[src/rtl/ahb_gpio_seq.sv]
// AHB-Lite GPIO pattern sequencer: queued SZ-bit patterns are played on SEQ_OUT, each held PRESC+1 cycles.
// Optional macro AHB_GPIO_SEQ_LOOP_EN implements CTRL.LOOP (popped patterns recirculate to the FIFO tail).
module ahb_gpio_seq #(
   parameter int SZ    = 8,
   parameter int DEPTH = 8
) (
   input  logic          HCLK,
   input  logic          HRESETn,
   input  logic          HSEL,
   input  logic [31:0]   HADDR,
   input  logic [1:0]    HTRANS,
   input  logic          HWRITE,
   input  logic [2:0]    HSIZE,
   input  logic [31:0]   HWDATA,
   input  logic          HREADY,
   output logic          HREADYOUT,
   output logic [31:0]   HRDATA,
   output logic [SZ-1:0] SEQ_OUT,
   output logic [SZ-1:0] SEQ_OE,
   output logic          IRQ
);
   localparam int AW = $clog2(DEPTH);
   localparam int LW = AW + 1;

   // state | meaning
   // IDLE  | waiting for EN with a non-empty FIFO
   // RUN   | holding SEQ_OUT while CNT counts PRESC down to 0
   typedef enum logic {ST_IDLE = 1'b0, ST_RUN = 1'b1} state_t;

   state_t        state_q, state_d;
   logic          dp_valid_q, dp_valid_d;
   logic          dp_write_q, dp_write_d;
   logic [7:0]    dp_addr_q, dp_addr_d;
   logic          en_q, en_d;
   logic [15:0]   presc_q, presc_d;
   logic [15:0]   cnt_q, cnt_d;
   logic [SZ-1:0] oe_q, oe_d;
   logic [2:0]    im_q, im_d;
   logic [2:0]    ris_q, ris_d;
   logic [SZ-1:0] seq_out_q, seq_out_d;
   logic [AW-1:0] wr_ptr_q, wr_ptr_d;
   logic [AW-1:0] rd_ptr_q, rd_ptr_d;
   logic [LW-1:0] level_q, level_d;
   logic [SZ-1:0] mem_q [DEPTH];
   logic          mem_we;
   logic [SZ-1:0] mem_wdata;
   logic          wr_en, wr_ctrl, wr_presc, wr_data, wr_oe, wr_im, wr_ris, clr;
   logic          fifo_empty, fifo_full, loop_en, pop, recirc, push_ok;
   logic          set_done, set_empty, set_ovf;
   logic          unused_ok;

   always_comb begin
      dp_valid_d = dp_valid_q;
      dp_write_d = dp_write_q;
      dp_addr_d  = dp_addr_q;
      if (HREADY) begin
         dp_valid_d = HSEL & HTRANS[1];
         dp_write_d = HWRITE;
         dp_addr_d  = HADDR[7:0];
      end
   end

   assign wr_en    = dp_valid_q & dp_write_q & HREADY;
   assign wr_ctrl  = wr_en & (dp_addr_q == 8'h00);
   assign wr_presc = wr_en & (dp_addr_q == 8'h04);
   assign wr_data  = wr_en & (dp_addr_q == 8'h08);
   assign wr_oe    = wr_en & (dp_addr_q == 8'h10);
   assign wr_im    = wr_en & (dp_addr_q == 8'h14);
   assign wr_ris   = wr_en & (dp_addr_q == 8'h18);
   assign clr      = wr_ctrl & HWDATA[2];

   assign fifo_empty = (level_q == '0);
   assign fifo_full  = (level_q == LW'(DEPTH));

`ifdef AHB_GPIO_SEQ_LOOP_EN
   logic loop_q, loop_d;
   always_comb begin
      loop_d = loop_q;
      if (wr_ctrl) loop_d = HWDATA[1];
   end
   always_ff @(posedge HCLK or negedge HRESETn) begin
      if (!HRESETn) loop_q <= 1'b0;
      else          loop_q <= loop_d;
   end
   assign loop_en = loop_q;
`else
   assign loop_en = 1'b0;
`endif

   always_comb begin
      state_d  = state_q;
      cnt_d    = cnt_q;
      pop      = 1'b0;
      set_done = 1'b0;
      case (state_q)
         ST_IDLE: begin
            if (en_q && !fifo_empty) begin
               pop     = 1'b1;
               cnt_d   = presc_q;
               state_d = ST_RUN;
            end
         end
         ST_RUN: begin
            if (!en_q) begin
               state_d = ST_IDLE;
            end else if (cnt_q != '0) begin
               cnt_d = cnt_q - 16'd1;
            end else if (!fifo_empty) begin
               pop   = 1'b1;
               cnt_d = presc_q;
            end else begin
               state_d  = ST_IDLE;
               set_done = ~loop_en;
            end
         end
         default: state_d = ST_IDLE;
      endcase
      if (clr) begin
         pop     = 1'b0;
         state_d = ST_IDLE;
      end
   end

   // A recirculating pop owns the single write port, so a coincident DATA write is dropped as an overflow.
   always_comb begin
      recirc    = pop & loop_en;
      push_ok   = wr_data & ~recirc & (~fifo_full | pop);
      set_ovf   = wr_data & ~push_ok;
      mem_we    = recirc | push_ok;
      mem_wdata = recirc ? mem_q[rd_ptr_q] : HWDATA[SZ-1:0];
      wr_ptr_d  = wr_ptr_q + AW'(mem_we);
      rd_ptr_d  = rd_ptr_q + AW'(pop);
      level_d   = level_q + LW'(push_ok) - LW'(pop & ~recirc);
      seq_out_d = pop ? mem_q[rd_ptr_q] : seq_out_q;
      set_empty = pop & ~recirc & (level_d == '0);
      if (clr) begin
         wr_ptr_d = '0;
         rd_ptr_d = '0;
         level_d  = '0;
         mem_we   = 1'b0;
      end
   end

   always_comb begin
      en_d    = en_q;
      presc_d = presc_q;
      oe_d    = oe_q;
      im_d    = im_q;
      if (wr_ctrl)  en_d    = HWDATA[0];
      if (wr_presc) presc_d = HWDATA[15:0];
      if (wr_oe)    oe_d    = HWDATA[SZ-1:0];
      if (wr_im)    im_d    = HWDATA[2:0];
      ris_d = (ris_q & ~(wr_ris ? HWDATA[2:0] : 3'b000)) | {set_ovf, set_empty, set_done};
   end

   always_ff @(posedge HCLK or negedge HRESETn) begin
      if (!HRESETn) begin
         state_q    <= ST_IDLE;
         dp_valid_q <= 1'b0;
         dp_write_q <= 1'b0;
         dp_addr_q  <= '0;
         en_q       <= 1'b0;
         presc_q    <= '0;
         cnt_q      <= '0;
         oe_q       <= '0;
         im_q       <= '0;
         ris_q      <= '0;
         seq_out_q  <= '0;
         wr_ptr_q   <= '0;
         rd_ptr_q   <= '0;
         level_q    <= '0;
      end else begin
         state_q    <= state_d;
         dp_valid_q <= dp_valid_d;
         dp_write_q <= dp_write_d;
         dp_addr_q  <= dp_addr_d;
         en_q       <= en_d;
         presc_q    <= presc_d;
         cnt_q      <= cnt_d;
         oe_q       <= oe_d;
         im_q       <= im_d;
         ris_q      <= ris_d;
         seq_out_q  <= seq_out_d;
         wr_ptr_q   <= wr_ptr_d;
         rd_ptr_q   <= rd_ptr_d;
         level_q    <= level_d;
      end
   end

   always_ff @(posedge HCLK) begin
      if (mem_we) mem_q[wr_ptr_q] <= mem_wdata;
   end

   always_comb begin
      HRDATA = '0;
      if (dp_valid_q && !dp_write_q) begin
         case (dp_addr_q)
            8'h00: begin
               HRDATA[0] = en_q;
               HRDATA[1] = loop_en;
            end
            8'h04: HRDATA[15:0] = presc_q;
            8'h08: HRDATA = '0;
            8'h0C: begin
               HRDATA[4:0] = 5'(level_q);
               HRDATA[8]   = fifo_full;
               HRDATA[9]   = fifo_empty;
               HRDATA[10]  = (state_q == ST_RUN);
            end
            8'h10: HRDATA[SZ-1:0] = oe_q;
            8'h14: HRDATA[2:0] = im_q;
            8'h18: HRDATA[2:0] = ris_q;
            default: HRDATA = 32'hDEAD_BEEF;
         endcase
      end
   end

   assign HREADYOUT = 1'b1;
   assign SEQ_OUT   = seq_out_q;
   assign SEQ_OE    = oe_q;
   assign IRQ       = |(ris_q & im_q);
   assign unused_ok = &{1'b0, HSIZE, HADDR[31:8], HWDATA};
endmodule

[config.mk]
export PLATFORM = asap7
export DESIGN_NAME = ahb_gpio_seq
export DESIGN_NICKNAME = d
export VERILOG_FILES = /design/src/rtl/ahb_gpio_seq.sv
export SDC_FILE = /design/constraint.sdc
export NUM_CORES = 1
export LEC_CHECK = 0
export ABC_AREA = 1
export BUFFER_PORTS_ARGS = -buffer_cell BUFx2_ASAP7_75t_R
export CAP_MARGIN = 20
export CORE_ASPECT_RATIO = 1.5
export CORE_UTILIZATION = 40
export CORNER = TC
export CTS_CLUSTER_DIAMETER = 30
export CTS_CLUSTER_SIZE = 8
export DETAILED_ROUTE_END_ITERATION = 12
export PLACE_DENSITY = 0.64
export SLEW_MARGIN = 20
export SYNTH_ARGS = -nofsm -noshare
export SYNTH_HDL_FRONTEND = slang
export SYNTH_SLANG_ARGS = --single-unit
[constraint.sdc]
# times in ps, capacitances in fF
create_clock -name HCLK -period 540 [get_ports HCLK]
set_input_delay 0 -clock HCLK [delete_from_list [all_inputs] [get_ports HCLK]]
set_output_delay 0 -clock HCLK [all_outputs]
set_load 5 [all_outputs]
==> flow_summary.toml, run 1 <==
[setup_path]
slowest_delay_ps = 80
crit_chain = "NAND2x2 -> NOR2x2 -> NAND2x2 -> NOR2x1 -> AOI21x1 -> NOR2x2 -> INVx3 -> NAND2x2 -> NAND2x2 -> INVx3 -> NAND2x2 -> NOR2x2 -> NAND2x2 -> NAND2x1 -> OAI21x1"
start_kind = "flop"
crit_slowest_cell = "DFFASRHQNx1"
rr_endpoint = "mem_q[7][2]$_DFFE_PP_"
worst_setup_path_end_kind = "flop"
arrival_ps = 554
crit_path_max_fanout = 16
cp_data_required_time_ps = 606
r2r_slack_ps = 51
r2r_start = "cnt_q[3]$_DFFE_PN0P_"
cp_common_cell = "NAND2x2"
crit_type = "flop to flop"
worst-r2r-cell-count = 15

[yosys]
synth_cells = 830
async_reset_ff_frac = 0.5429
synth_area_per_cell_sq_um = 0.1294
synthDistinctLibCells = 37
ys.flop_type = "DFFASRHQNx1"
netlist_area_sq_um = 107.4
yosysSeqAreaShare = 0.4421
yosysWarnings = 1
ys_ff_latch = 140

[placement]
place_inst = 1082
dp_hpwl_um = 1677
gp_congestion = 0.5766
portBuffers = 73

[finish]
fillers = 1393
synthToLayoutAreaGrowth_pct = 23.22
register_area_sq_um = 47.47
instances_no_fill = 1248
utilization = 0.4965
diodes = 0
mostFrequentLayoutCell = "BUFx2"
layout_common_cells = "BUFx2 (210), AO21x1 (192), INVx1 (118), NOR2x1 (111), TIEHIx1 (77)"
multi_input_area_sq_um = 49.97
layout-drive-gt1-share = 0.2800
nets = 1162

[floorplan]
fp.coreArea_sq_um = 266.5
ios = 124
rows = 74
die_x_um = 15.38
initial_core_util = 0.4029
dieArea_sq_um = 339.3
dieHeight_um = 22.07

[clocking]
cts-root-buf = "BUFx4"
clk_pin_slew_worst_paths_ps = 15
insertion_delay_ps = 84
ctsResizeCount = 0
ctsHtreeMaxLevel = 4
cts-buffers-inserted = 17
clock_path_buffers = 2
cts_num_sinks = 140
cts_tree = "built"

[power_and_ir_drop]
p_leak_nw = 115.3
p_comb_frac = 0.305
p_sw_mw = 0.3040
internal_power_mw = 0.6272
irDropWorstVdd_mv = 2.418
switching_share = 0.3264
power_mw = 0.9313
p_per_area_mw_per_mm2 = 7038
pwr-share-seq = 0.357
power_frac_clock = 0.339

[global_route]
grt_max_degree = 53
grt_pass1_vias = 7364
grt-ovfl-total = 0
grt_pass1_wl_um = 3819
track_usage = 0.09190

[sta]
tightest_slew_ps = 218.8
setup_viol = 0
relSlewSlack = 0.3163
slew_viol_final = 0
rsz0062_at_grt = "false"
fin_skew_ps = 5.226
finalHoldViolations = 0
fmax_ghz = 2.047
tns_ps = 0
finalCriticalPeriod_ps = 488.6
fin_crit_sh = 0.9048

[detailed_routing]
avgRoutedWirePerCell_um = 2.010
dr.pass1.iters = 4
drc = 0
routed_wirelength_um = 2509
via_count = 7943
ant_nets = 0
drtIter0Drc = 172
viasPerCell = 6.365

[worst_hold_path]
worstHoldPathCells = 6
hp-start = "HWDATA[15]"
hp-class = "input pin to flop"
holdPathEnd = "presc_q[15]$_DFFE_PN0P_"

[flow_run]
maxCapViolCount = 0

[status]
status = "finished, final reports clean"
==> area by class of cell <==
type / count / area share
sequential: 140 / 0.3588
timing repair buffer: 214 / 0.1224
clock inverter: 2 / 0.001212
tie: 82 / 0.02711
inverter: 120 / 0.04011
multi-input combinational: 512 / 0.3776
clock buffer: 30 / 0.04011
tap: 148 / 0.03262
==> power by group through the flow <==
stage | clock network [mW] | registers, mW | logic [mW]
2_1_floorplan | 0 | 0.334 | 0.229
3_3_place_gp | 0 | 0.339 | 0.263
3_5_place_dp | 0 | 0.340 | 0.264
4_1_cts | 0.319 | 0.332 | 0.281
5_1_grt | 0.328 | 0.334 | 0.296
6_report | 0.315 | 0.332 | 0.284
==> synthesized netlist by cell type, types with 2 or more instances <==
cell type,instances,area [sq um]
AO221x1,4,0.5832
AOI22x1,7,1.021
AO32x1,12,1.400
NOR2x1,111,9.710
DFFHQNx1,64,18.66
NOR3x1,4,0.6415
AND3x1,27,2.362
NAND2x2,13,1.895
OR3x1,10,0.8748
AOI21x1,12,1.400
INVx3,2,0.1458
AO22x1,4,0.5249
OAI22x1,3,0.4374
INVx1,118,5.161
AND4x1,2,0.2041
DFFASRHQNx1,76,28.81
AND2x2,11,0.9623
NAND2x1,39,3.412
AND5x1,2,0.2333
BUFx4f,3,0.3499
AO21x1,192,16.80
BUFx2,42,3.062
AOI211x1,2,0.3499
OAI21x1,18,2.100
XOR2x2,5,0.8019
BUFx3,10,0.8748
OA21x2,19,1.939
NOR2x2,9,1.312
==> sequential cells by signal, indices dropped and copies added (netlist names) <==
register    flops
wr_ptr_q        3
im_q            3
cnt_q          16
dp_addr_q       8
presc_q        16
ris_q           3
level_q         4
mem_q          64
dp_write_q      1
SEQ_OE          8
rd_ptr_q        3
state_q         1
en_q            1
dp_valid_q      1
SEQ_OUT         8
==> worst max-delay path: cells and delay by family, from the launching register on <==
| kind | cells | cell delay (ps) |
|---|---|---|
| buf+inv | 2 | 59 |
| simple gates | 11 | 282 |
| flops | 1 | 80 |
| compound gates | 2 | 34 |
==> layer usage <==
layer  part of all wire  global-route usage  routed length [um]  up-vias
M7                    0                   0                   0        -
M6                    0                   0                   0        0
M5                0.029             0.02900                  73        0
M4                0.073             0.02026                 183       56
M3                 0.55              0.2108                1383      398
M2                 0.35              0.1831                 869     4358
M1                    -                   -                   -     3131
==> logic make-up (layout without fill, tap and decap cells) <==
logic type	after synthesis	in the layout	share of synthesized area
compound gates	274	274	0.2486
xor+xnor	5	5	0.007468
fa+ha+maj	1	1	0.001901
buf+inv	176	366	0.09179
flops	140	140	0.4421
other cells	2	82	0.0008147
simple gates	232	232	0.2073
==> what timing repair did <==
item | CTS | global route
setup buffers | 0 | 0
hold buffers | 130 | 2
hold endpoints to repair | 145 | 6
==> stage by stage <==
step | instance area (sq um) | hold WS (ps) | worst slack (ps)
global route | 132.3 | 1.021 | 32.72
finish | 132.3 | 5.072 | 51.39
detailed placement | 116.6 | 24.26 | 57.41
global placement | 116.6 | 24.68 | 59.11
CTS | 131.5 | 0.05586 | 55.88
floorplan | 110.9 | -21.16 | 143.8
==> worst max path at each step <==
stage | start | to | slack (ps) | cells after the start
final | cnt_q[3]$_DFFE_PN0P_ | mem_q[7][2]$_DFFE_PP_ | 51 | 15
after global routing | cnt_q[3]$_DFFE_PN0P_ | mem_q[7][2]$_DFFE_PP_ | 33 | 15
after CTS | cnt_q[3]$_DFFE_PN0P_ | mem_q[7][2]$_DFFE_PP_ | 56 | 15
after detailed placement | cnt_q[3]$_DFFE_PN0P_ | mem_q[7][1]$_DFFE_PP_ | 57 | 15
after global placement | dp_addr_q[2]$_DFFE_PN0P_ | mem_q[1][4]$_DFFE_PP_ | 59 | 11
after floorplan | cnt_q[3]$_DFFE_PN0P_ | ris_q[1]$_DFF_PN0_ | 144 | 13
Power figures use the tool's default switching activity.
==> inputs of run 2 (changes only) <==
==> constraint.sdc (replaced) <==
# times in ps, capacitances in fF
create_clock -name HCLK -period 600 [get_ports HCLK]
set_input_delay 0 -clock HCLK [delete_from_list [all_inputs] [get_ports HCLK]]
set_output_delay 0 -clock HCLK [all_outputs]
set_load 5 [all_outputs]
==> run 2 against run 1 <==
Against the previous run: sequential cell count unchanged; die area is the same; critical path depth fell by 4; maximum frequency down 9.7%; first-iteration DRC count rose by 27%; critical endpoint is now cnt_q[5]$_DFFE_PN0P_; highest routed layer unchanged.
==> flow_summary.toml, run 2 (synthesized netlist as in run 1, its figures left out) <==
[sta]
fin_skew_ps = 5.616
hold_ws_ps = 3.900
fin_crit_sh = 0.9013
rsz0062_at_grt = "false"
finalHoldViolations = 0
relSlewSlack = 0.4855
slew_viol_final = 0
tightest_slew_ps = 164.6
setup_viol = 0
fmax_ghz = 1.849
finalCriticalPeriod_ps = 540.8
tns_ps = 0

[finish]
instances_no_fill = 1252
mostFrequentLayoutCell = "BUFx2"
diodes = 0
layout-drive-gt1-share = 0.2826
layout_common_cells = "BUFx2 (213), AO21x1 (192), INVx1 (118), NOR2x1 (111), TIEHIx1 (77)"
largest_reg_flops = 64
nets = 1166
largestRegisters = "mem_q: 64 flops, cnt_q: 16 flops, presc_q: 16 flops"
synthToLayoutAreaGrowth_pct = 22.58
regMostFlops = "mem_q"

[flow_run]
maxCapViolCount = 0

[worst_hold_path]
holdPathEnd = "mem_q[4][1]$_DFFE_PP_"
worstHoldPathCells = 5
hp-start = "HWDATA[1]"
hp-class = "input pin to flop"

[clocking]
ctsResizeCount = 0
clk_pin_slew_worst_paths_ps = 16
ctsHtreeMaxLevel = 4
cts-root-buf = "BUFx4"
insertion_delay_ps = 86
clock_path_buffers = 2
cts-buffers-inserted = 17
cts_tree = "built"
cts_num_sinks = 140

[floorplan]
dieHeight_um = 22.07
initial_core_util = 0.4029
dieArea_sq_um = 339.3
fp.coreArea_sq_um = 266.5
ios = 124
die_x_um = 15.38
rows = 74

[global_route]
track_usage = 0.09597
grt-ovfl-total = 0
grt_max_degree = 43
grt_pass1_vias = 7587
grt_pass1_wl_um = 3995

[setup_path]
r2r_slack_ps = 59
slowest_delay_ps = 84
cp-startpoint = "cnt_q[3]$_DFFE_PN0P_"
start_kind = "flop"
rr_endpoint = "cnt_q[5]$_DFFE_PN0P_"
crit_chain = "NAND2x2 -> NOR2x2 -> NAND2x2 -> NOR2x1 -> AOI21x1 -> BUFx3 -> INVx1 -> AO21x1 -> INVx1 -> OA21x2 -> OA22x2"
r2r_start = "cnt_q[3]$_DFFE_PN0P_"
crit_path_max_fanout = 19
worst-path-buf-inv = 3
worst_setup_path_end_kind = "flop"
arrival_ps = 606
worst-r2r-cell-count = 11
crit_family = "buffers and inverters"
cp_data_required_time_ps = 666
crit_slowest_cell = "INVx1"
crit_type = "flop to flop"

[detailed_routing]
dr.pass1.iters = 4
drtIter0Drc = 219
avgRoutedWirePerCell_um = 2.063
ant_nets = 0
via_count = 8087
drc = 0
routed_wirelength_um = 2583
viasPerCell = 6.459

[power_and_ir_drop]
p_leak_nw = 113.9
irDropWorstVdd_mv = 1.986
power_mw = 0.8144
p_per_area_mw_per_mm2 = 6187

[placement]
gp_congestion = 0.5858
portBuffers = 73
place_inst = 1079
dp_hpwl_um = 1663

[status]
status = "finished, final reports clean"
## run 2: worst max path at each step
stage                                end  cells past startpoint
detailed placement  cnt_q[5]$_DFFE_PN0P_                     11
global placement    cnt_q[5]$_DFFE_PN0P_                     11
global route        cnt_q[5]$_DFFE_PN0P_                     11
finish              cnt_q[5]$_DFFE_PN0P_                     11
CTS                 cnt_q[5]$_DFFE_PN0P_                     11
floorplan             ris_q[1]$_DFF_PN0_                     13
## run 2: repair_timing
action                     4_1_cts  5_1_grt
hold endpoints to repair       128        5
hold buffers                   138        1
setup endpoints to repair        0        0
setup buffers                    0        0
## run 2: tightest hold or removal path, cell delays in order
cell,delay [ps]
BUFx2,15
BUFx2,17
BUFx2,17
BUFx2,28
AO21x1,26
## run 2: through the flow
step	worst slack, ps	instance area, sq um	util
finish	59.20	131.6	0.4939
global route	40.50	131.6	0.4939
CTS	62.52	131.3	0.4926
detailed placement	64.95	116.3	0.4365
global placement	69.82	116.3	0.4365
floorplan	203.8	110.9	-
## run 2: power breakdown
group	internal, mW	switching, mW
combinational	0.111	0.143
sequential	0.275	0.0267
clock	0.145	0.114
## run 2: metal layers
layer | up-vias | wire, um | GRT usage
M1 | 3139 | - | -
M2 | 4434 | 863 | 0.1887
M3 | 444 | 1426 | 0.2183
M4 | 70 | 208 | 0.02310
M5 | 0 | 85 | 0.03343
M6 | 0 | 0 | 0
M7 | - | 0 | 0
## run 2: final cells by class
| cell class | instances | area, sq um |
|---|---|---|
| Tap cell | 148 | 4.316 |
| Fill cell | 1384 | 134.9 |
| Sequential cell | 140 | 47.47 |
| Clock inverter | 9 | 0.7436 |
| Inverter | 120 | 5.307 |
| Tie cell | 82 | 3.587 |
| Multi-Input combinational cell | 512 | 49.97 |
| Timing Repair Buffer | 218 | 16.10 |
| Clock buffer | 23 | 4.141 |
==> inputs of run 3 (changes only) <==
--- a/config.mk
+++ b/config.mk
@@ -9,12 +9,12 @@
 export BUFFER_PORTS_ARGS = -buffer_cell BUFx2_ASAP7_75t_R
 export CAP_MARGIN = 20
 export CORE_ASPECT_RATIO = 1.5
-export CORE_UTILIZATION = 40
+export CORE_UTILIZATION = 50
 export CORNER = TC
 export CTS_CLUSTER_DIAMETER = 30
 export CTS_CLUSTER_SIZE = 8
 export DETAILED_ROUTE_END_ITERATION = 12
-export PLACE_DENSITY = 0.64
+export PLACE_DENSITY = 0.76
 export SLEW_MARGIN = 20
 export SYNTH_ARGS = -nofsm -noshare
 export SYNTH_HDL_FRONTEND = slang
==> constraint.sdc (replaced) <==
# times in ps, capacitances in fF
create_clock -name HCLK -period 600 [get_ports HCLK]
set_input_delay 0 -clock HCLK [delete_from_list [all_inputs] [get_ports HCLK]]
set_output_delay 0 -clock HCLK [all_outputs]
set_load 1 [all_outputs]
==> run 3 against run 2 <==
Against the previous run: largest cell class unchanged; sequential cell count unchanged; clock skew increased by 0.80 ps; final cell count decreased by 1.8%; total power increased by 2.1%; routed wire length decreased by 7.9%; core utilization increased by 12 points.
==> flow_summary.toml, run 3 (synthesized netlist as in run 1, its figures left out) <==
[clocking]
cts-buffers-inserted = 17
cts_tree = "built"
insertion_delay_ps = 86
ctsHtreeMaxLevel = 4
clock_path_buffers = 2
clk_pin_slew_worst_paths_ps = 16
postCtsSetupBuffers = 0
cts_num_sinks = 140
cts-root-buf = "BUFx4"

[sta]
tns_ps = 0
rsz0062_at_grt = "false"
finalHoldViolations = 0
tightest_slew_ps = 212.4
fin_skew_ps = 6.416
slew_viol_final = 0
relSlewSlack = 0.3364
fin_crit_sh = 0.8974
fmax_ghz = 1.857
finalCriticalPeriod_ps = 538.4
setup_viol = 0

[floorplan]
die_x_um = 13.97
fp.coreArea_sq_um = 212.7
dieHeight_um = 19.95
dieArea_sq_um = 278.6
rows = 66
ios = 124
initial_core_util = 0.5049

[detailed_routing]
ant_nets = 0
routed_wirelength_um = 2378
avgRoutedWirePerCell_um = 1.935
drtIter0Drc = 182
viasPerCell = 6.546
drc = 0
dr.pass1.iters = 4
via_count = 8045

[finish]
design_area_sq_um = 131.4
synthToLayoutAreaGrowth_pct = 22.35
nets = 1159
layout_common_cells = "BUFx2 (206), AO21x1 (192), INVx1 (118), NOR2x1 (111), TIEHIx1 (77)"
layout-drive-gt1-share = 0.2780
largestRegisters = "mem_q: 64 flops, cnt_q: 16 flops, presc_q: 16 flops"
regMostFlops = "mem_q"
utilization = 0.6178
largest_reg_flops = 64
fillers = 1063
mostFrequentLayoutCell = "BUFx2"
diodes = 0

[power_and_ir_drop]
p_per_area_mw_per_mm2 = 6327
p_leak_nw = 114.8
power_mw = 0.8312
irDropWorstVdd_mv = 2.450

[setup_path]
crit_path_max_fanout = 19
start_kind = "flop"
slowest_delay_ps = 84
r2r_start = "cnt_q[3]$_DFFE_PN0P_"
crit_type = "flop to flop"
cp_data_required_time_ps = 665
worst_setup_path_end_kind = "flop"
cp-startpoint = "cnt_q[3]$_DFFE_PN0P_"
crit_slowest_cell = "INVx1"
arrival_ps = 604
crit_chain = "NAND2x2 -> NOR2x2 -> NAND2x2 -> NOR2x1 -> AOI21x1 -> BUFx3 -> INVx1 -> AO21x1 -> INVx1 -> OA21x2 -> OA22x2"

[worst_hold_path]
hp-class = "input pin to flop"
hp-start = "HWDATA[1]"

[placement]
place_area_sq_um = 115.9
gp_congestion = 0.5369
dp_hpwl_um = 1573
portBuffers = 73

[global_route]
grt_max_degree = 62
track_usage = 0.1078
grt-ovfl-total = 0
grt_pass1_vias = 7541
grt_pass1_wl_um = 3752

[status]
status = "finished, final reports clean"

[flow_run]
maxCapViolCount = 0
run 3: changes by cell type in the layout (fill, tap and decap cells not counted):
cell	previous run	this run
BUFx4	1	2
BUFx24	0	1
INVx5	3	2
BUFx4f	3	1
INVx3	8	6
BUFx8	2	0
BUFx2	213	206
BUFx10	16	21
run 3: power by group:
group	total [mW]	internal [mW]	switching [mW]
registers	0.303	0.275	0.0273
logic	0.238	0.110	0.128
clock network	0.291	0.180	0.111
total	0.831	0.565	0.266
run 3: cell type report:
cell class              count  area (sq um)  share of cell area
multi-input cells         512         49.97              0.3803
flip-flops and latches    140         47.47              0.3613
repair buffers            211         15.59              0.1186
inverters                 120         5.307             0.04040
clock buffers              26         5.118             0.03895
well taps                 132         3.849             0.02930
tie cells                  82         3.587             0.02730
clock inverters             6        0.4957            0.003773
run 3: final timing paths:
kind	end	slack [ps]	cells after the start
worst min register to register	SEQ_OUT[2]$_DFFE_PN0P_	58	1
max in group asynchronous	rd_ptr_q[1]$_DFF_PN0_	514	6
worst max-delay path	cnt_q[5]$_DFFE_PN0P_	62	11
worst max register to register	cnt_q[5]$_DFFE_PN0P_	62	11
min in group asynchronous	cnt_q[12]$_DFFE_PN0P_	9	7
worst min-delay path	presc_q[1]$_DFFE_PN0P_	1	5
run 3: stage by stage:
stage	std cells	setup WS, ps	hold WS [ps]
global placement	1063	74.34	10.45
detailed placement	1063	72.65	11.15
global route	1229	47.14	0.001131
CTS	1227	68.69	0.4352
finish	1229	61.57	1.141
floorplan	910	203.8	-21.16
run 3: critical path: cells and delay by family, from the launching register on:
kind / cells / cell delay (ps)
buffers and inverters: 3 / 180
AO/OA/AOI/OAI: 4 / 168
AND/OR/NAND/NOR: 4 / 84
flip-flops: 1 / 80
run 3: layer usage:
metal  wire length (um)  track usage  part of all wire  vias to the layer above
M5                   86      0.03602             0.036                        0
M4                  208      0.02396             0.087                       78
M3                 1289       0.2437              0.54                      438
M6                    0            0                 0                        0
M1                    -            -                 -                     3125
M2                  793       0.2176              0.33                     4404
M7                    0            0                 0                        -
run 3: repair_timing:
item | 4_1_cts | 5_1_grt
hold buffers | 132 | 0
gates resized for setup | 0 | 0
setup endpoints to repair | 0 | 0
endpoints found under the hold margin | 114 | 0
